This design was run with modified .lib files in place of the original ASAP7 PDK's. Gate delays, capacitances and power were changed (see the excerpt below), so these are not the results of the original ASAP7. The PDK's .lef, .gds and wire RC files are unchanged.

`config.mk`:
```
export PLATFORM = asap7
export DESIGN_NAME = mips_run_ctrl
export DESIGN_NICKNAME = d
export VERILOG_FILES = /design/src/rtl/mips_sim_pkg.sv /design/src/rtl/sat_counter.sv /design/src/rtl/mips_run_ctrl.sv
export SDC_FILE = /design/constraint.sdc
export NUM_CORES = 1
export LEC_CHECK = 0
export ABC_AREA = 0
export BC_NLDM_LIB_FILES = /design/modified/asap7sc7p5t_AO_RVT_FF_nldm_211120.lib /design/modified/asap7sc7p5t_INVBUF_RVT_FF_nldm_220122.lib /design/modified/asap7sc7p5t_OA_RVT_FF_nldm_211120.lib /design/modified/asap7sc7p5t_SIMPLE_RVT_FF_nldm_211120.lib /design/modified/asap7sc7p5t_SEQ_RVT_FF_nldm_220123.lib
export BUFFER_PORTS_ARGS = -buffer_cell BUFx4_ASAP7_75t_R
export CORE_MARGIN = 1.5
export CORE_UTILIZATION = 57
export CORNER = BC
export DETAILED_ROUTE_END_ITERATION = 10
export PLACE_DENSITY_LB_ADDON = 0.05
export SYNTH_ARGS = -nofsm -noshare
export SYNTH_HDL_FRONTEND = slang
export SYNTH_HIERARCHICAL = 1
export SYNTH_MINIMUM_KEEP_SIZE = 0
export SYNTH_SLANG_ARGS = --single-unit
```
`constraint.sdc`:
```
# times in ps, capacitances in fF
create_clock -name clk -period 390 [get_ports clk]
set_clock_uncertainty 15 [all_clocks]
set_input_delay 39 -clock clk [delete_from_list [all_inputs] [get_ports clk]]
set_output_delay 39 -clock clk [all_outputs]
set_load 5 [all_outputs]
```
`src/rtl/mips_sim_pkg.sv`:
```
// Shared types and defaults for the MIPS simulation harness blocks.
// Holds the run-controller state encoding and its default halt/watchdog settings.
package mips_sim_pkg;

   typedef enum logic [2:0] {
      HOLD  = 3'd0,
      IDLE  = 3'd1,
      RUN   = 3'd2,
      PAUSE = 3'd3,
      STEP  = 3'd4,
      DONE  = 3'd5
   } run_state_t;

   localparam logic [31:0] DEF_HALT_ADDR  = 32'h0000_00FC;
   localparam int          DEF_MAX_CYCLES = 50;

   // States in which the core clock-enable is asserted
   function automatic logic is_enabled_state(input run_state_t s);
      return (s == RUN) || (s == STEP);
   endfunction

endpackage

```
`src/rtl/sat_counter.sv`:
```
// Saturating up-counter with synchronous clear and asynchronous active-low reset.
// Holds at all ones once reached instead of wrapping.
module sat_counter #(
   parameter int WIDTH = 32
) (
   input  logic             clk,
   input  logic             rst,
   input  logic             clear,
   input  logic             enable,
   output logic [WIDTH-1:0] count
);

   logic [WIDTH-1:0] count_q;
   logic [WIDTH-1:0] count_d;

   // Next count: clear dominates, then saturating increment
   always_comb begin
      count_d = count_q;
      if (clear) begin
         count_d = '0;
      end else if (enable && (count_q != {WIDTH{1'b1}})) begin
         count_d = count_q + WIDTH'(1);
      end else begin
         count_d = count_q;
      end
   end

   // Count register
   always_ff @(posedge clk or negedge rst) begin
      if (!rst) begin
         count_q <= '0;
      end else begin
         count_q <= count_d;
      end
   end

   assign count = count_q;

endmodule

```
`src/rtl/mips_run_ctrl.sv`:
```
// Run controller for the multicycle MIPS core: reset release, clock-enable,
// free-run / single-step sequencing, cycle and instruction counters, halt and watchdog.
module mips_run_ctrl
   import mips_sim_pkg::*;
#(
   parameter int              RST_CYCLES = 4,
   parameter int              CNT_W      = 32,
   parameter int              PC_W       = 32,
   parameter logic [PC_W-1:0] HALT_ADDR  = PC_W'(DEF_HALT_ADDR),
   parameter int              MAX_CYCLES = DEF_MAX_CYCLES
) (
   input  logic             clk,
   input  logic             rst,
   input  logic             start,
   input  logic             step_mode,
   input  logic             step_req,
   input  logic             instr_done,
   input  logic [PC_W-1:0]  pc,
   output logic             core_rst,
   output logic             core_en,
   output logic             step_ack,
   output logic             done,
   output logic             timeout,
   output logic [CNT_W-1:0] cycle_cnt,
   output logic [CNT_W-1:0] instr_cnt
);

   localparam int               HOLD_W    = $clog2(RST_CYCLES + 1);
   localparam logic [HOLD_W-1:0] HOLD_LAST = HOLD_W'(RST_CYCLES - 1);
   localparam logic             WD_ON     = (MAX_CYCLES != 0);
   localparam logic [CNT_W-1:0] WD_LAST   = CNT_W'(MAX_CYCLES - 1);

   run_state_t        state_q, state_d;
   logic [HOLD_W-1:0] hold_cnt_q, hold_cnt_d;
   logic              core_rst_q, core_rst_d;
   logic              core_en_q, core_en_d;
   logic              step_ack_q, step_ack_d;
   logic              done_q, done_d;
   logic              timeout_q, timeout_d;

   logic              halt_s;
   logic              wd_s;
   logic              cnt_clr_s;
   logic              ins_inc_s;
   logic [CNT_W-1:0]  cycle_cnt_s;
   logic [CNT_W-1:0]  instr_cnt_s;

   assign halt_s    = instr_done && (pc == HALT_ADDR);
   // The watchdog fires on the edge whose increment makes cycle_cnt equal MAX_CYCLES
   assign wd_s      = WD_ON && core_en_q && (cycle_cnt_s == WD_LAST);
   assign cnt_clr_s = (state_q == DONE) && start;
   assign ins_inc_s = instr_done && is_enabled_state(state_q);

   // State, hold counter and registered outputs
   always_ff @(posedge clk or negedge rst) begin
      if (!rst) begin
         state_q    <= HOLD;
         hold_cnt_q <= '0;
         core_rst_q <= 1'b0;
         core_en_q  <= 1'b0;
         step_ack_q <= 1'b0;
         done_q     <= 1'b0;
         timeout_q  <= 1'b0;
      end else begin
         state_q    <= state_d;
         hold_cnt_q <= hold_cnt_d;
         core_rst_q <= core_rst_d;
         core_en_q  <= core_en_d;
         step_ack_q <= step_ack_d;
         done_q     <= done_d;
         timeout_q  <= timeout_d;
      end
   end

   // Next-state logic
   always_comb begin
      state_d = state_q;
      case (state_q)
         HOLD: begin
            if (hold_cnt_q == HOLD_LAST) state_d = IDLE;
            else                         state_d = HOLD;
         end
         IDLE: begin
            if (start) state_d = step_mode ? PAUSE : RUN;
            else       state_d = IDLE;
         end
         RUN: begin
            if (halt_s || wd_s)              state_d = DONE;
            else if (instr_done && step_mode) state_d = PAUSE;
            else                             state_d = RUN;
         end
         PAUSE: begin
            if (!step_mode)    state_d = RUN;
            else if (step_req) state_d = STEP;
            else               state_d = PAUSE;
         end
         STEP: begin
            if (halt_s || wd_s)  state_d = DONE;
            else if (instr_done) state_d = PAUSE;
            else                 state_d = STEP;
         end
         DONE: begin
            if (start) state_d = HOLD;
            else       state_d = DONE;
         end
         default: state_d = HOLD;
      endcase
   end

   // Output decode into the next register values; halt beats a same-edge watchdog
   always_comb begin
      hold_cnt_d = '0;
      if (state_q == HOLD) hold_cnt_d = hold_cnt_q + HOLD_W'(1);
      else                 hold_cnt_d = '0;
      core_rst_d = (state_d != HOLD);
      core_en_d  = is_enabled_state(state_d);
      step_ack_d = (state_q == STEP) && instr_done;
      done_d     = (state_d == DONE);
      timeout_d  = (state_d == DONE) &&
                   (timeout_q || (is_enabled_state(state_q) && wd_s && !halt_s));
   end

   sat_counter #(.WIDTH(CNT_W)) u_cycle_cnt (
      .clk    (clk),
      .rst    (rst),
      .clear  (cnt_clr_s),
      .enable (core_en_q),
      .count  (cycle_cnt_s)
   );

   sat_counter #(.WIDTH(CNT_W)) u_instr_cnt (
      .clk    (clk),
      .rst    (rst),
      .clear  (cnt_clr_s),
      .enable (ins_inc_s),
      .count  (instr_cnt_s)
   );

   assign core_rst  = core_rst_q;
   assign core_en   = core_en_q;
   assign step_ack  = step_ack_q;
   assign done      = done_q;
   assign timeout   = timeout_q;
   assign cycle_cnt = cycle_cnt_s;
   assign instr_cnt = instr_cnt_s;

endmodule

```
`asap7_excerpts/config.mk`:
```
# Excerpt of asap7/config.mk
# The design's config.mk overrides what is set with ?=.
export DONT_USE_CELLS          = *x1p*_ASAP7* *xp*_ASAP7*
export DONT_USE_CELLS          += SDF* ICG*
export MIN_ROUTING_LAYER       ?= M2
export MIN_CLK_ROUTING_LAYER   ?= M4
export MAX_ROUTING_LAYER       ?= M7
```
`asap7_excerpts/tech.lef`:
```
# Excerpt of asap7/lef/asap7_tech_1x_201209.lef
LAYER M1
  TYPE ROUTING ;
  DIRECTION VERTICAL ;
  PITCH 0.036 ;
  WIDTH 0.018 ;
END M1
LAYER M2
  TYPE ROUTING ;
  DIRECTION HORIZONTAL ;
  WIDTH 0.018 ;
  PITCH 0.045 0.036 ;
END M2
LAYER M3
  TYPE ROUTING ;
  DIRECTION VERTICAL ;
  PITCH 0.036 ;
  WIDTH 0.018 ;
END M3
LAYER M4
  TYPE ROUTING ;
  DIRECTION HORIZONTAL ;
  PITCH 0.048 ;
  WIDTH 0.024 ;
END M4
LAYER M5
  TYPE ROUTING ;
  DIRECTION VERTICAL ;
  PITCH 0.048 ;
  WIDTH 0.024 ;
END M5
LAYER M6
  TYPE ROUTING ;
  DIRECTION HORIZONTAL ;
  PITCH 0.064 ;
  WIDTH 0.032 ;
END M6
LAYER M7
  TYPE ROUTING ;
  DIRECTION VERTICAL ;
  PITCH 0.064 ;
  WIDTH 0.032 ;
  TYPE ROUTING ;
  DIRECTION VERTICAL ;
END M7
# Excerpt of asap7/lef/asap7sc7p5t_28_R_1x_220121a.lef
SITE asap7sc7p5t
  CLASS CORE ;
  SIZE 0.054 BY 0.270 ;
END asap7sc7p5t
```
`asap7_excerpts/setRC.tcl`:
```
# Excerpt of asap7/setRC.tcl
# kohm/um and fF/um, for estimates until the routed wires are extracted.
set_layer_rc -layer M2 -resistance 4.62311E-02 -capacitance 1.84542E-01
set_layer_rc -layer M3 -resistance 3.63251E-02 -capacitance 1.53955E-01
set_layer_rc -layer M4 -resistance 2.03083E-02 -capacitance 1.89434E-01
set_layer_rc -layer M5 -resistance 1.93005E-02 -capacitance 1.71593E-01
set_layer_rc -layer M6 -resistance 1.18619E-02 -capacitance 1.76146E-01
set_layer_rc -layer M7 -resistance 1.25311E-02 -capacitance 1.47030E-01
set_wire_rc -signal -resistance 3.23151E-02 -capacitance 1.73323E-01
set_wire_rc -clock -resistance 5.13971E-02 -capacitance 1.44549E-01
```
`asap7_excerpts/modified/cells.lib`:
```
/* modified .lib (not the original values) */
/* An excerpt, not the whole library; the values are the modified ones that the flow read. Cells:
   for some kinds of gate, the type with the most total area after synthesis of the first run. It
   also covers part of the worst setup path after layout of the first run. Some of that path's arcs
   have their delay table, with only the index points near the path's slews and loads. Where several
   tables fit an arc's edges, the slowest sets its delay; tables that set no delay on this path are
   left out. The other tables are samples, cut to their first index points. Units and nominal
   conditions, the same in each file, are given once. Everything else is left out. */
/* /design/modified/asap7sc7p5t_AO_RVT_FF_nldm_211120.lib (modified) */
library (asap7sc7p5t_AO_RVT_FF_nldm_211120) {
  delay_model : table_lookup;
  capacitive_load_unit (1,ff);
  leakage_power_unit : "1pW";
  time_unit : "1ps";
  voltage_unit : "1V";
  input_threshold_pct_fall : 50;
  input_threshold_pct_rise : 50;
  nom_voltage : 0.77;
  output_threshold_pct_fall : 50;
  output_threshold_pct_rise : 50;
  slew_lower_threshold_pct_fall : 10;
  slew_lower_threshold_pct_rise : 10;
  slew_upper_threshold_pct_fall : 90;
  slew_upper_threshold_pct_rise : 90;
  lu_table_template (delay_template_7x7_x1) {
    variable_1 : input_net_transition;
    variable_2 : total_output_net_capacitance;
  }
  power_lut_template (power_template_7x7_x1) {
    variable_1 : input_transition_time;
    variable_2 : total_output_net_capacitance;
  }
  cell (AO21x1_ASAP7_75t_R) {
    area : 0.08748;
    leakage_power () {
      value : 68.0725;
    }
    pin (Y) {
      direction : output;
      function : "(A1 * A2) + (B)";
      internal_power () {
        related_pin : "B";
        when : "(!A1 * !A2)";
        rise_power (power_template_7x7_x1) {
          index_1 ("5, 10");
          index_2 ("0.72, 1.44");
          values ( \
            "0.107124, 0.112164", \
            "0.101981, 0.106127" \
          );
        }
      }
    }
    pin (A1) {
      direction : input;
      capacitance : 0.731609;
    }
    pin (A2) {
      direction : input;
      capacitance : 0.748324;
    }
    pin (B) {
      direction : input;
      capacitance : 0.748666;
    }
  }
  cell (AO21x2_ASAP7_75t_R) {
    area : 0.10206;
    pin (Y) {
      direction : output;
      function : "(A1 * A2) + (B)";
      timing () {
        related_pin : "A1";
        timing_sense : positive_unate;
        timing_type : combinational;
        cell_rise (delay_template_7x7_x1) {
          index_1 ("20, 40");
          index_2 ("2.88, 5.76, 11.52");
          values ( \
            "28.6516, 34.838, 46.0904", \
            "32.3455, 38.6581, 49.9938" \
          );
        }
      }
    }
    pin (A1) {
      direction : input;
      capacitance : 0.731169;
    }
    pin (A2) {
      direction : input;
      capacitance : 0.749958;
    }
    pin (B) {
      direction : input;
      capacitance : 0.750257;
    }
  }
}
/* /design/modified/asap7sc7p5t_INVBUF_RVT_FF_nldm_220122.lib (modified) */
library (asap7sc7p5t_INVBUF_RVT_FF_nldm_211120) {
  lu_table_template (delay_template_7x7_x1) {
    variable_1 : input_net_transition;
    variable_2 : total_output_net_capacitance;
  }
  power_lut_template (power_template_7x7_x1) {
    variable_1 : input_transition_time;
    variable_2 : total_output_net_capacitance;
  }
  cell (BUFx2_ASAP7_75t_R) {
    area : 0.0729;
    leakage_power () {
      value : 64.3642;
    }
    pin (Y) {
      direction : output;
      function : "A";
      timing () {
        related_pin : "A";
        timing_sense : positive_unate;
        timing_type : combinational;
        cell_rise (delay_template_7x7_x1) {
          index_1 ("5, 10");
          index_2 ("1.44, 2.88");
          values ( \
            "13.218, 15.6002", \
            "14.8063, 17.1824" \
          );
        }
      }
    }
    pin (A) {
      direction : input;
      capacitance : 0.802088;
    }
  }
  cell (INVx1_ASAP7_75t_R) {
    area : 0.04374;
    leakage_power () {
      value : 36.5301;
    }
    pin (Y) {
      direction : output;
      function : "!A";
      timing () {
        related_pin : "A";
        timing_sense : negative_unate;
        timing_type : combinational;
        cell_fall (delay_template_7x7_x1) {
          index_1 ("20, 40");
          index_2 ("0.72, 1.44, 2.88");
          values ( \
            "12.2039, 16.6627, 23.5486", \
            "15.3357, 21.3474, 30.6587" \
          );
        }
      }
      internal_power () {
        related_pin : "A";
        rise_power (power_template_7x7_x1) {
          index_1 ("5, 10");
          index_2 ("0.72, 1.44, 2.88");
          values ( \
            "0.182653, 0.188116, 0.192598", \
            "0.175864, 0.179152, 0.182479" \
          );
        }
      }
    }
    pin (A) {
      direction : input;
      capacitance : 0.950365;
    }
  }
}
/* /design/modified/asap7sc7p5t_OA_RVT_FF_nldm_211120.lib (modified) */
library (asap7sc7p5t_OA_RVT_FF_nldm_211120) {
  lu_table_template (delay_template_7x7_x1) {
    variable_1 : input_net_transition;
    variable_2 : total_output_net_capacitance;
  }
  cell (OA21x2_ASAP7_75t_R) {
    area : 0.10206;
    leakage_power () {
      value : 112.473;
    }
    pin (Y) {
      direction : output;
      function : "(A1 * B) + (A2 * B)";
    }
    pin (A1) {
      direction : input;
      capacitance : 0.704927;
    }
    pin (A2) {
      direction : input;
      capacitance : 0.739279;
    }
    pin (B) {
      direction : input;
      capacitance : 0.725406;
    }
  }
  cell (OAI21x1_ASAP7_75t_R) {
    area : 0.11664;
    pin (Y) {
      direction : output;
      function : "(!A1 * !A2) + (!B)";
      timing () {
        related_pin : "B";
        timing_sense : negative_unate;
        timing_type : combinational;
        when : "(!A1 * A2)";
        cell_rise (delay_template_7x7_x1) {
          index_1 ("20, 40, 80");
          index_2 ("1.44, 2.88");
          values ( \
            "12.0733, 15.7496", \
            "15.9735, 20.9882", \
            "21.2986, 27.9796" \
          );
        }
      }
    }
    pin (A1) {
      direction : input;
      capacitance : 1.4127;
    }
    pin (A2) {
      direction : input;
      capacitance : 1.22997;
    }
    pin (B) {
      direction : input;
      capacitance : 1.57193;
    }
  }
}
/* /design/modified/asap7sc7p5t_SIMPLE_RVT_FF_nldm_211120.lib (modified) */
library (asap7sc7p5t_SIMPLE_RVT_FF_nldm_250407) {
  lu_table_template (delay_template_7x7) {
    variable_1 : input_net_transition;
    variable_2 : total_output_net_capacitance;
  }
  cell (AND3x1_ASAP7_75t_R) {
    area : 0.08748;
    cell_leakage_power : 51.5858;
    leakage_power () {
      value : 51.5858;
    }
    pin (Y) {
      direction : output;
      function : "(A * B * C)";
      timing () {
        related_pin : "A";
        timing_sense : positive_unate;
        timing_type : combinational;
        cell_rise (delay_template_7x7) {
          index_1 ("5, 10");
          index_2 ("0.72, 1.44, 2.88");
          values ( \
            "19.562, 22.7413, 28.1702", \
            "21.1215, 24.2831, 29.7036" \
          );
        }
      }
    }
    pin (A) {
      direction : input;
      capacitance : 0.810119;
    }
    pin (B) {
      direction : input;
      capacitance : 0.759434;
    }
    pin (C) {
      direction : input;
      capacitance : 0.800317;
    }
  }
  cell (NAND2x1_ASAP7_75t_R) {
    area : 0.08748;
    cell_leakage_power : 57.688;
    leakage_power () {
      value : 57.688;
    }
    pin (Y) {
      direction : output;
      function : "(!A) + (!B)";
      timing () {
        related_pin : "A";
        timing_sense : negative_unate;
        timing_type : combinational;
        cell_rise (delay_template_7x7) {
          index_1 ("5, 10, 20");
          index_2 ("0.72, 1.44");
          values ( \
            "12.6406, 15.9042", \
            "15.3122, 18.5954", \
            "20.0397, 23.9462" \
          );
        }
      }
    }
    pin (A) {
      direction : input;
      capacitance : 1.48899;
    }
    pin (B) {
      direction : input;
      capacitance : 1.49116;
    }
  }
  cell (NOR2x1_ASAP7_75t_R) {
    area : 0.08748;
    cell_leakage_power : 30.2761;
    leakage_power () {
      value : 30.2761;
    }
    pin (Y) {
      direction : output;
      function : "(!A * !B)";
      timing () {
        related_pin : "A";
        timing_sense : negative_unate;
        timing_type : combinational;
        cell_rise (delay_template_7x7) {
          index_1 ("5, 10");
          index_2 ("0.72, 1.44");
          values ( \
            "9.40427, 12.0226", \
            "11.0935, 13.7954" \
          );
        }
      }
    }
    pin (A) {
      direction : input;
      capacitance : 1.27464;
    }
    pin (B) {
      direction : input;
      capacitance : 1.2919;
    }
  }
  cell (OR4x1_ASAP7_75t_R) {
    area : 0.10206;
    cell_leakage_power : 52.5834;
    leakage_power () {
      value : 52.5834;
    }
    pin (Y) {
      direction : output;
      function : "(A) + (B) + (C) + (D)";
    }
    pin (A) {
      direction : input;
      capacitance : 0.643791;
    }
    pin (B) {
      direction : input;
      capacitance : 0.601372;
    }
    pin (C) {
      direction : input;
      capacitance : 0.600087;
    }
    pin (D) {
      direction : input;
      capacitance : 0.617834;
    }
  }
  cell (OR5x1_ASAP7_75t_R) {
    area : 0.11664;
    pin (Y) {
      direction : output;
      function : "(A) + (B) + (C) + (D) + (E)";
      timing () {
        related_pin : "E";
        timing_sense : positive_unate;
        timing_type : combinational;
        cell_fall (delay_template_7x7) {
          index_1 ("10, 20");
          index_2 ("1.44, 2.88");
          values ( \
            "54.6871, 62.6373", \
            "56.9307, 64.8699" \
          );
        }
      }
    }
    pin (A) {
      direction : input;
      capacitance : 0.555993;
    }
    pin (B) {
      direction : input;
      capacitance : 0.512028;
    }
    pin (C) {
      direction : input;
      capacitance : 0.510065;
    }
    pin (D) {
      direction : input;
      capacitance : 0.510462;
    }
    pin (E) {
      direction : input;
      capacitance : 0.550416;
    }
  }
  cell (TIEHIx1_ASAP7_75t_R) {
    area : 0.04374;
    cell_leakage_power : 0.631338;
    leakage_power () {
      value : 0.631338;
    }
    pin (H) {
      direction : output;
      function : "1";
    }
  }
  cell (XNOR2x2_ASAP7_75t_R) {
    area : 0.16038;
    cell_leakage_power : 140.472;
    leakage_power () {
      value : 140.472;
    }
    pin (Y) {
      direction : output;
      function : "(A * B) + (!A * !B)";
      timing () {
        related_pin : "A";
        timing_sense : non_unate;
        timing_type : combinational;
        cell_rise (delay_template_7x7) {
          index_1 ("5, 10");
          index_2 ("1.44, 2.88, 5.76");
          values ( \
            "21.3574, 23.6928, 27.8857", \
            "22.5474, 24.8884, 29.0771" \
          );
        }
      }
    }
    pin (A) {
      direction : input;
      capacitance : 1.34198;
    }
    pin (B) {
      direction : input;
      capacitance : 1.25778;
    }
  }
}
/* /design/modified/asap7sc7p5t_SEQ_RVT_FF_nldm_220123.lib (modified) */
library (asap7sc7p5t_SEQ_RVT_FF_nldm_220123) {
  lu_table_template (delay_template_7x7) {
    variable_1 : input_net_transition;
    variable_2 : total_output_net_capacitance;
  }
  power_lut_template (passive_power_template_7x1) {
    variable_1 : input_transition_time;
  }
  cell (DFFASRHQNx1_ASAP7_75t_R) {
    area : 0.37908;
    leakage_power () {
      value : 114.403;
    }
    pin (QN) {
      direction : output;
      function : "IQN";
      timing () {
        related_pin : "CLK";
        timing_sense : non_unate;
        timing_type : rising_edge;
        cell_rise (delay_template_7x7) {
          index_1 ("10, 20, 40");
          index_2 ("2.88, 5.76");
          values ( \
            "44.9634, 54.0588", \
            "47.5086, 56.6069", \
            "51.2012, 60.2988" \
          );
        }
      }
    }
    pin (CLK) {
      direction : input;
      capacitance : 0.608814;
      internal_power () {
        when : "(!D * !RESETN * !SETN * !QN)";
        rise_power (passive_power_template_7x1) {
          index_1 ("5, 10");
          values ( \
            "0.41478, 0.408778" \
          );
        }
      }
    }
    pin (D) {
      direction : input;
      capacitance : 0.754349;
    }
    pin (RESETN) {
      direction : input;
      capacitance : 0.97152;
    }
    pin (SETN) {
      direction : input;
      capacitance : 1.409;
    }
    ff (IQN,IQNN) {
      clear : "!SETN";
      clocked_on : "CLK";
      next_state : "!D";
      preset : "!RESETN";
    }
  }
}
```
# results with the modified .lib
* Word level (Yosys, flattened, before mapping)
Index checks and enable logic that the tools add are counted.
** Storage, ports and cells
- Output and inout port bits :: 69
- Word-level logic and storage cells :: 61
- Input bits :: 38
- Register bits after elaboration :: 75
** Operators by class
- Reductions and logical operators :: 20
- Mux-type cells :: 16
- Add/subtract/negate cells :: 3
- Equality and inequality tests :: 13
** Operators with widths (number)
- two-way mux 32 bit :: 4
- adder 32 x 1 -> 32 bit (second input constant) :: 2
- != test 32 bit (second input constant) :: 2
- == test 32 x 6 -> 1 bit (second input constant) :: 1
- == test 32 x 8 -> 1 bit (second input constant) :: 1
- two-way mux 3 bit :: 7
- case mux 3 bit (6 select lines) :: 1
- == test 3 x 2 -> 1 bit (second input constant) :: 4
- == test 3 bit (second input constant) :: 4
- logical AND 1 bit :: 11
- logical OR 1 bit :: 4
- nonzero test 2 bit :: 2
- adder 3 x 1 -> 3 bit (second input constant) :: 1
- == test 3 x 1 -> 1 bit (second input constant) :: 1
- logical NOT 3 bit :: 1
- two-way mux 1 bit :: 3
- nonzero test 3 bit :: 1
- two-way mux 2 bit :: 1
- logical NOT 1 bit :: 1

* Longest topological paths before layout
Gate-level depths: netlist of the first run.
- Depth after elaboration :: 7
- Mapped depth :: 10
- Depth with buffers taken out :: 8

* Hierarchy
The synthesis of the first run kept the hierarchy.
** Modules (own cells, without submodules)
- sat_counter :: cells an instance 218, sequential area each 12.131 sq um, area an instance 29.991 sq um, times used 2
- mips_run_ctrl :: cells an instance 100, sequential area each 4.170 sq um, area an instance 12.218 sq um, times used 1

* Least setup slack after synthesis of the first run
Ideal clock, no wire load.
- Path type :: reg-to-reg
- Start point :: reg u_cycle_cnt.count_q[19], in the netlist u_cycle_cnt/count[19]
- End point :: reg timeout_q, in the netlist timeout
- Cell stages (with the launch flop) :: 10
- Clock period less this slack :: 392.3 ps
- Setup time :: 14.2 ps
- Path slack :: -2.3 ps
- Data required time :: 360.8 ps
- Arrival :: 363.0 ps
- Cell sequence :: DFFASRHQNx1 -> INVx1 -> OR4x1 -> OR5x1 -> OR4x1 -> OR4x1 -> OAI21x1 -> AO21x2 -> BUFx6f -> OA211x2
** Between the ends
- Word-level cells in the longest chain between the ends :: 7
- Elaborated cells on any way between the ends :: 11
- Those cells by class :: 2 x eq/ne; 3 x mux; 6 x reduce/logical
** RTL lines
- from (decl) :: line sat_counter.sv:13 : logic [WIDTH-1:0] count_q;
- from (signal assigned) :: line sat_counter.sv:33 : count_q <= count_d;
- == test 32 x 6 -> 1 bit (*) :: line mips_run_ctrl.sv:50 : assign wd_s = WD_ON && core_en_q && (cycle_cnt_s == WD_LAST);
- logical AND 1 bit (*) :: line mips_run_ctrl.sv:50
- logical OR 1 bit (*) :: line mips_run_ctrl.sv:88, mips_run_ctrl.sv:98
- two-way mux 3 bit (on tied branches) :: line mips_run_ctrl.sv:98, mips_run_ctrl.sv:88
- case mux 3 bit (6 select lines) (*) :: line mips_run_ctrl.sv:78 : case (state_q)
- named net state_d[0] :: line mips_run_ctrl.sv:33 : run_state_t state_q, state_d;
- == test 3 bit (*) :: line mips_run_ctrl.sv:119 : timeout_d = (state_d == DONE) &&
- logical AND 1 bit (*) :: line mips_run_ctrl.sv:119
- named net timeout_d :: line mips_run_ctrl.sv:39 : logic timeout_q, timeout_d;
- to (signal assigned) :: line mips_run_ctrl.sv:71 : timeout_q <= timeout_d;
- to (decl) :: line mips_run_ctrl.sv:39
Mark *: on every way through the listed nets, which the timed path passes. The rest lies on a longest branch.
A chain may end at the register's enable or synchronous reset.

* Final worst setup path of the first run
- Start point :: reg u_cycle_cnt.count_q[26], in the netlist u_cycle_cnt/count[26]
- End point :: reg timeout_q, in the netlist timeout
** Between the ends
- Word-level cells in the longest chain between the ends :: 7
- Elaborated cells on any way between the ends :: 11
- Those cells by class :: 2 x eq/ne; 3 x mux; 6 x reduce/logical
** RTL lines (line)
- == test 32 x 6 -> 1 bit (*) :: mips_run_ctrl.sv:50
- logical AND 1 bit (*) :: mips_run_ctrl.sv:50
- logical OR 1 bit :: mips_run_ctrl.sv:88, mips_run_ctrl.sv:98
- two-way mux 3 bit (on tied branches) :: mips_run_ctrl.sv:98, mips_run_ctrl.sv:88
- case mux 3 bit (6 select lines) :: mips_run_ctrl.sv:78
- == test 3 bit :: mips_run_ctrl.sv:119
- logical AND 1 bit (*) :: mips_run_ctrl.sv:119
- named net timeout_d :: mips_run_ctrl.sv:39
Marks and branches as above.

* The excerpt's cells in the synthesized netlist of the first run
** Cells by type
- DFFASRHQNx1 :: number 75, total area 28.431 sq um
- INVx1 :: number 97, total area 4.243 sq um
- AO21x1 :: number 44, total area 3.849 sq um
- OR4x1 :: number 37, total area 3.776 sq um
- NOR2x1 :: number 30, total area 2.624 sq um
- OR5x1 :: number 19, total area 2.216 sq um
- OA21x2 :: number 19, total area 1.939 sq um
- AND3x1 :: number 13, total area 1.137 sq um
- BUFx2 :: number 13, total area 0.948 sq um
- OAI21x1 :: number 7, total area 0.816 sq um
- XNOR2x2 :: number 5, total area 0.802 sq um
- NAND2x1 :: number 7, total area 0.612 sq um
- AO21x2 :: number 2, total area 0.204 sq um
- TIEHIx1 :: number 3, total area 0.131 sq um
- other types (27) :: number 165, total area 20.470 sq um
- all cells :: number 536, total area 72.200 sq um

* Worst setup path after layout of the first run, arc by arc
Extracted parasitics: loads include the wires, and delays are computed at the effective capacitance, not at the whole load.
** Launch
- Path type :: reg-to-reg
- Clock arrival at the launching flip-flop :: 53.7 ps
** Arc by arc
- DFFASRHQNx1 :: timing arc CLK to QN, edges rise to rise, input wire delay 0.0 ps, input slew 22.0 ps, fanout 5, output load 4.74 fF, arc delay 53.6 ps
- INVx1 :: timing arc A to Y, edges rise to fall, input wire delay 0.3 ps, input slew 37.3 ps, fanout 2, output load 1.84 fF, arc delay 23.1 ps
- OR4x1 :: timing arc A to Y, edges fall to fall, input wire delay 0.1 ps, input slew 29.5 ps, fanout 1, output load 1.18 fF, arc delay 45.6 ps
- OR5x1 :: timing arc E to Y, edges fall to fall, input wire delay 0.2 ps, input slew 19.3 ps, fanout 2, output load 2.06 fF, arc delay 60.1 ps
- OR4x1 :: timing arc A to Y, edges fall to fall, input wire delay 0.2 ps, input slew 29.8 ps, fanout 1, output load 0.75 fF, arc delay 43.0 ps
- OR4x1 :: timing arc D to Y, edges fall to fall, input wire delay 0.1 ps, input slew 15.7 ps, fanout 1, output load 2.20 fF, arc delay 49.8 ps
- OAI21x1 :: timing arc B to Y, edges fall to rise, input wire delay 0.4 ps, input slew 28.6 ps, fanout 2, output load 1.76 fF, arc delay 14.6 ps
- AO21x2 :: timing arc A1 to Y, edges rise to rise, input wire delay 0.2 ps, input slew 24.0 ps, fanout 5, output load 4.70 fF, arc delay 33.1 ps
- OA211x2 :: timing arc B to Y, edges rise to rise, input wire delay 0.3 ps, input slew 26.6 ps, fanout 1, output load 1.00 fF, arc delay 30.4 ps
** End of the path
- Arrival :: 408.9 ps
- Data required time :: 414.3 ps
- Path slack :: 5.4 ps

# results with the modified .lib
==> flow_summary.toml, run 1 <==
[timing]
min_period_ps = 385
min_period_over_period_pct = 98.6
rsz0062_at_grt = "no"
fmax_mhz = 2600
hold_slack_ps = 7.71
tns_ps = 0
worst_slew_pin_slew_ps = 209
relSlewSlack_pct = 34.8
setup_viol = 0
slew_violations = 0
hold_viol = 0

[status]
status = "finished clean"

[floorplanning]
die_y_um = 14.3
io_pins = 107
fp-row-count = 41
initial_utilization_pct = 58.1
core_um2 = 124
dieWidth_um = 14.3
die_area_um2 = 203

[clock_tree]
clk_pin_slew_worst_paths_ps = 22
clk_path_buf_depth = 2
cts_resized = 0
cts_buffers = 9
clk_latency_ps = 54
post-cts-setup-buffers = 0
cts_tree = "built"
clock_sink_count = 75
cts_root_buffer = "BUFx4"
postCtsHoldBufs = 1
cts_max_level = 3

[route]
first_pass_iters = 3
wl_m4_um = 271
m3WireLength_um = 800
drt_iter0_drc = 144
ant_nets = 0
viasPerCell = 7.50
drc_errors = 0
wire_per_inst_um = 2.13
vias = 6109
wl_m2_um = 612
totalWireLength_um = 1730

[power]
fin_total_pwr_mw = 1.29
cellLeakagePower_nw = 41.2
power_density_nw_per_um2 = 14200
ir_drop_v = 0.00785

[synth]
synth_warnings = 34
syn-cell-area_um2 = 72.2
ys_types = 41
syn_avg_cell_area_um2 = 0.135
synth_cells = 536
ys_seq_area_share_pct = 39.4
async_reset_ff_share_pct = 100
ys_ff_latch = 75
synth_flop_cell = "DFFASRHQNx1"

[place]
dp_hpwl_um = 1350
place_area_um2 = 89.2
place_congestion = 0.582
io_buffers = 106

[finish]
area_growth_pct = 25.6
drive_gt1_share_pct = 33.1
num_antenna_cells = 0
nets = 768
design_area_um2 = 90.7
nFillCells = 676
final_util_pct = 73.0

[run]
max_cap_violations = 0

[critical_path]
end_kind = "register"
r2r_start = "u_cycle_cnt/count[26]"
cp.arrival_ps = 409
start_kind = "register"
ff2ff_path_depth = 8
rr_endpoint = "timeout"
crit_top_cell = "OR4x1"
r2r_slack_ps = 5
worstPathRequired_ps = 414
cp_max_fo = 5
max_stage_delay_ps = 60
slowest_stage = "OR5x1"
worstPathCellList = "INVx1, OR4x1, OR5x1, OR4x1, OR4x1, OAI21x1, AO21x2, OA211x2"
critPathKind = "reg2reg"

[global_routing]
globalRoutem2Util_pct = 23.7
top_usage_layer = "M2"
m4_usage_pct = 4.83
grt_use_total_pct = 10.2
grt_max_degree = 76
use_m3_pct = 19.0
grt_pass1_wl_um = 2790
grt_overflow = 0
first_global_vias = 5483

[worst_hold_path]
hold_class = "in2async"
[layout make-up]
cell class	instances	area [um^2]	share of cell area, %
timing repair buffer	133	13.4	14.8
tap	82	2.39	2.64
tie	75	3.28	3.62
multi-input combinational	339	37.6	41.4
clock buffer	11	1.27	1.40
sequential	75	28.4	31.3
inverter	97	4.26	4.69
clock inverter	2	0.146	0.161
[flip-flops by register name, indices dropped and copies added, names as in the netlist]
name	cells
u_cycle_cnt/count	32
u_instr_cnt/count	32
hold_cnt_q	3
state_q	3
core_en	1
core_rst	1
done	1
step_ack	1
timeout	1
[logic make-up after synthesis]
logic type / share of synthesized area, %
compound gates: 22.8
other cells: 0.182
simple gates: 27.9
xor+xnor: 1.33
flops: 39.4
buf+inv: 8.44
[worst max-delay path, delay by kind of cell, from the launching register on]
kind | cells | cell delay (ps)
simple gates | 4 | 199
compound gates | 3 | 78
buf+inv | 1 | 23
flops | 1 | 54
[where the power goes]
group	total [mW]	switching, mW	internal [mW]
clock	0.178	0.117	0.0616
combinational	0.614	0.369	0.244
sequential	0.501	0.0864	0.414
total	1.29	0.572	0.720
[synth_stat cells, types with 3 or more instances]
library cell  instances  share of area (%)
INVx1                97                5.9
DFFASRHQNx1          75                 39
AO21x1               44                5.3
OR4x1                37                5.2
NOR2x1               30                3.6
OR3x1                29                3.5
OA21x2               19                2.7
OR5x1                19                3.1
AOI221x1             18                5.1
OR2x2                15                1.8
AND3x1               13                1.6
BUFx2                13                1.3
OA211x2              12                1.9
AND4x1               11                1.6
AND2x2               10                1.2
AOI21x1               8                1.3
OR2x4                 8                1.3
NAND2x1               7               0.85
OAI21x1               7                1.1
AOI211x1              6                1.5
BUFx3                 6               0.73
NOR3x1                6                1.3
OR4x2                 6               0.97
OR3x2                 5               0.71
XNOR2x2               5                1.1
AO32x1                4               0.65
TIEHIx1               3               0.18
[per-layer routing]
metal	share of wire [%]	vias to the layer above
M7	0	-
M6	0	0
M5	2.7	0
M4	16	54
M3	46	511
M2	35	3312
M1	-	2232
[cell usage in the layout, fill, tap and decap left out, drive strengths merged, types with 7 or more instances in the layout]
cell type    n
BUF        144
INV         99
DFFASRHQN   75
TIEHI       75
AO21        46
OR4         43
OR3         36
NOR2        30
OR2         24
OR5         19
OA21        19
AOI221      18
AND3        13
OA211       12
AND4        11
AND2        10
AOI21        8
NAND2        7
OAI21        7
[stage by stage]
step / setup slack, ps / instances
2_1_floorplan: 2.24 / 608
3_3_place_gp: 24.3 / 799
3_5_place_dp: 16.4 / 799
4_1_cts: 12.5 / 813
5_1_grt: 0.369 / 814
6_report: 5.39 / 814
[how the worst max path moves through the flow]
| stage | cells past startpoint | slack [ps] | from | to |
|---|---|---|---|---|
| after floorplan | 9 | 2 | u_cycle_cnt/count[25] | timeout |
| after global placement | 8 | 24 | u_cycle_cnt/count[21] | timeout |
| after detailed placement | 8 | 16 | u_cycle_cnt/count[26] | timeout |
| after CTS | 8 | 13 | u_cycle_cnt/count[26] | timeout |
| after global routing | 8 | 0.4 | u_cycle_cnt/count[26] | timeout |
| final | 8 | 5 | u_cycle_cnt/count[26] | timeout |
(Power assumes the default switching activity.)
==> run 2, diff against run 1 <==
- CORE_UTILIZATION: 57 -> 56
- SYNTH_HIERARCHICAL: 1 -> unset
- SYNTH_MINIMUM_KEEP_SIZE: 0 -> unset
# results with the modified .lib
==> run 2 against run 1 <==
Against the previous run:
- combinational power increased by 5.4%
- via count decreased by 23%
- register-to-register slack improved by 4 ps
- clock power decreased by 4%
- fmax increased by 0.94%
- critical path depth decreased by 1
- synthesized area decreased by 14%
- global-route usage decreased by 1.4 points
- sequential share of layout area increased by 3.8 points
- final cell count decreased by 11%
- flip-flop and latch count unchanged
- hold slack got worse by 6.7 ps
- critical endpoint is now u_instr_cnt.count[16]
- largest cell class unchanged
==> flow_summary.toml, run 2 <==
[synth]
synth_cells = 440
synth_flop_cell = "DFFASRHQNx1"
async_reset_ff_share_pct = 100
syn_avg_cell_area_um2 = 0.141
yosys.cell_count.top_type = "INVx1"
synth.area.top_cells = "DFFASRHQNx1 46%, INVx1 5.6%, AND3x1 5.2%"
synth_common_cells = "80 x INVx1, 75 x DFFASRHQNx1, 37 x AND3x1"
synth_top_area_share_pct = 45.9
ys_seq_area_share_pct = 45.9
syn-cell-area_um2 = 62.0
ys_types = 38
synth_warnings = 1
yosysTopAreaCell = "DFFASRHQNx1"
ys_ff_latch = 75

[global_routing]
use_m3_pct = 17.9
m4_usage_pct = 3.28
grt_max_degree = 76
globalRoutem2Util_pct = 19.3
first_global_vias = 4530
grt_use_total_pct = 8.81
top_usage_layer = "M2"
grt_pass1_wl_um = 2120
grt_overflow = 0

[floorplanning]
io_pins = 107
dieWidth_um = 13.5
initial_utilization_pct = 57.7
core_um2 = 107
die_area_um2 = 183
fp-row-count = 38
die_y_um = 13.5

[route]
viasPerCell = 6.50
vias = 4729
drt_iter0_drc = 119
totalWireLength_um = 1300
wire_per_inst_um = 1.78
ant_nets = 0
drc_errors = 0
first_pass_iters = 4

[clock_tree]
clk_latency_ps = 56
cts_max_level = 3
cts_buffers = 9
clock_sink_count = 75
clk_pin_slew_worst_paths_ps = 34
cts_root_buffer = "BUFx2"
cts_tree = "built"
clk_path_buf_depth = 2

[timing]
rsz0062_at_grt = "yes"
relSlewSlack_pct = 37.0
min_period_over_period_pct = 97.7
slew_violations = 0
hold_slack_ps = 0.972
min_period_ps = 381
hold_viol = 0
worst_slew_pin_slew_ps = 201
fmax_mhz = 2620
setup_viol = 0
postLayoutSetupSlackWorst_ps = 8.98
tns_ps = 0

[finish]
design_area_um2 = 80.9
area_growth_pct = 30.6
num_antenna_cells = 0
nets = 684
final_common_cell = "BUFx4"
layout_common_cells = "106 x BUFx4, 80 x INVx1, 75 x DFFASRHQNx1, 75 x TIEHIx1, 37 x AND3x1"
drive_gt1_share_pct = 38.1

[power]
power_density_nw_per_um2 = 16300
fin_total_pwr_mw = 1.32
cellLeakagePower_nw = 33.9
ir_drop_v = 0.00702

[place]
post-place-ws_ps = 14.0
place_congestion = 0.572
place_area_um2 = 79.5
dp_hpwl_um = 1040
io_buffers = 106

[status]
status = "finished clean"

[worst_hold_path]
hold_class = "in2async"

[critical_path]
critPathKind = "reg2reg"
end_kind = "register"
cp.arrival_ps = 408
cp_max_fo = 7
worstPathRequired_ps = 417
start_kind = "register"

[run]
max_cap_violations = 0
-- run 2: cell count changes in the layout (fill, tap and decap cells not counted), sizes merged, moves of 7 or more --
cell / before / now
AND3: 13 / 38
AND2: 10 / 28
OA21: 19 / 4
AOI221: 18 / 0
INV: 99 / 86
OR5: 19 / 12
OR3: 36 / 20
OR4: 43 / 19
AO21: 46 / 12
NAND2: 7 / 30
XNOR2: 5 / 20
NOR2: 30 / 9
-- run 2: timing repair --
action	in CTS	in global routing
endpoints found under the setup margin	0	2
gates resized for setup	0	0
setup buffers	0	1
hold buffers	0	1
endpoints found under the hold margin	0	7
-- run 2: final cells by class --
class / instances / area [um^2]
Tie cell: 75 / 3.28
Inverter: 80 / 3.50
Timing Repair Buffer: 134 / 13.3
Clock buffer: 10 / 0.831
Fill cell: 564 / 26.5
Multi-Input combinational cell: 271 / 28.9
Sequential cell: 75 / 28.4
Clock inverter: 6 / 0.452
Tap cell: 76 / 2.22
-- run 2: metal layers --
layer	wire length [um]	part of all wire, %
M6	0	0
M5	41	3.2
M2	452	35
M3	646	50
M4	156	12
M7	0	0
-- run 2: path summary, 6_finish.rpt --
path	start	endpoint	slack, ps	depth (start not counted)
setup reg to reg	u_instr_cnt.count[22]	u_instr_cnt.count[16]	9	7
setup / recovery	u_instr_cnt.count[22]	u_instr_cnt.count[16]	9	7
max in group asynchronous	rst	u_cycle_cnt.count[17]	297	2
min in group clk	instr_done	step_ack	13	3
hold / removal	rst	u_instr_cnt.count[21]	1	2
hold reg to reg	u_instr_cnt.count[23]	u_instr_cnt.count[23]	32	1
-- run 2: where the power goes --
| group | total (mW) | leakage (nW) | internal, mW | switching [mW] |
|---|---|---|---|---|
| Combinational | 0.647 | 28.4 | 0.283 | 0.364 |
| Clock | 0.171 | 0.749 | 0.0430 | 0.128 |
| Sequential | 0.499 | 4.75 | 0.410 | 0.0894 |
| Total | 1.32 | 33.9 | 0.736 | 0.581 |
-- run 2: stage by stage --
| step | cells | util [%] |
|---|---|---|
| global placement | 709 | 74.0 |
| detailed placement | 709 | 74.0 |
| global route | 727 | 75.3 |
| finish | 727 | 75.3 |
| floorplan | 514 | - |
| CTS | 725 | 75.2 |
-- run 2: worst max-delay path, cell delays in order (launching register included) --
cell and delay (ps):
DFFASRHQNx1 54, OR4x1 57, OR4x1 54, OA211x2 48
NAND2x1 46, OR3x1 45, XNOR2x2 28, AND2x2 18
-- run 2: cells by family (layout without fill, tap and decap cells) --
group / after synthesis / in the layout / share of synthesized area [%]
and+or+nand+nor: 195 / 195 / 30.8
adders and majority gates: 1 / 1 / 0.212
buffers and inverters: 93 / 230 / 7.36
DFF: 75 / 75 / 45.9
AOI/OAI and AO/OA: 53 / 53 / 10.0
xor gates and xnor gates: 22 / 22 / 5.69
other: 1 / 75 / 0.0706
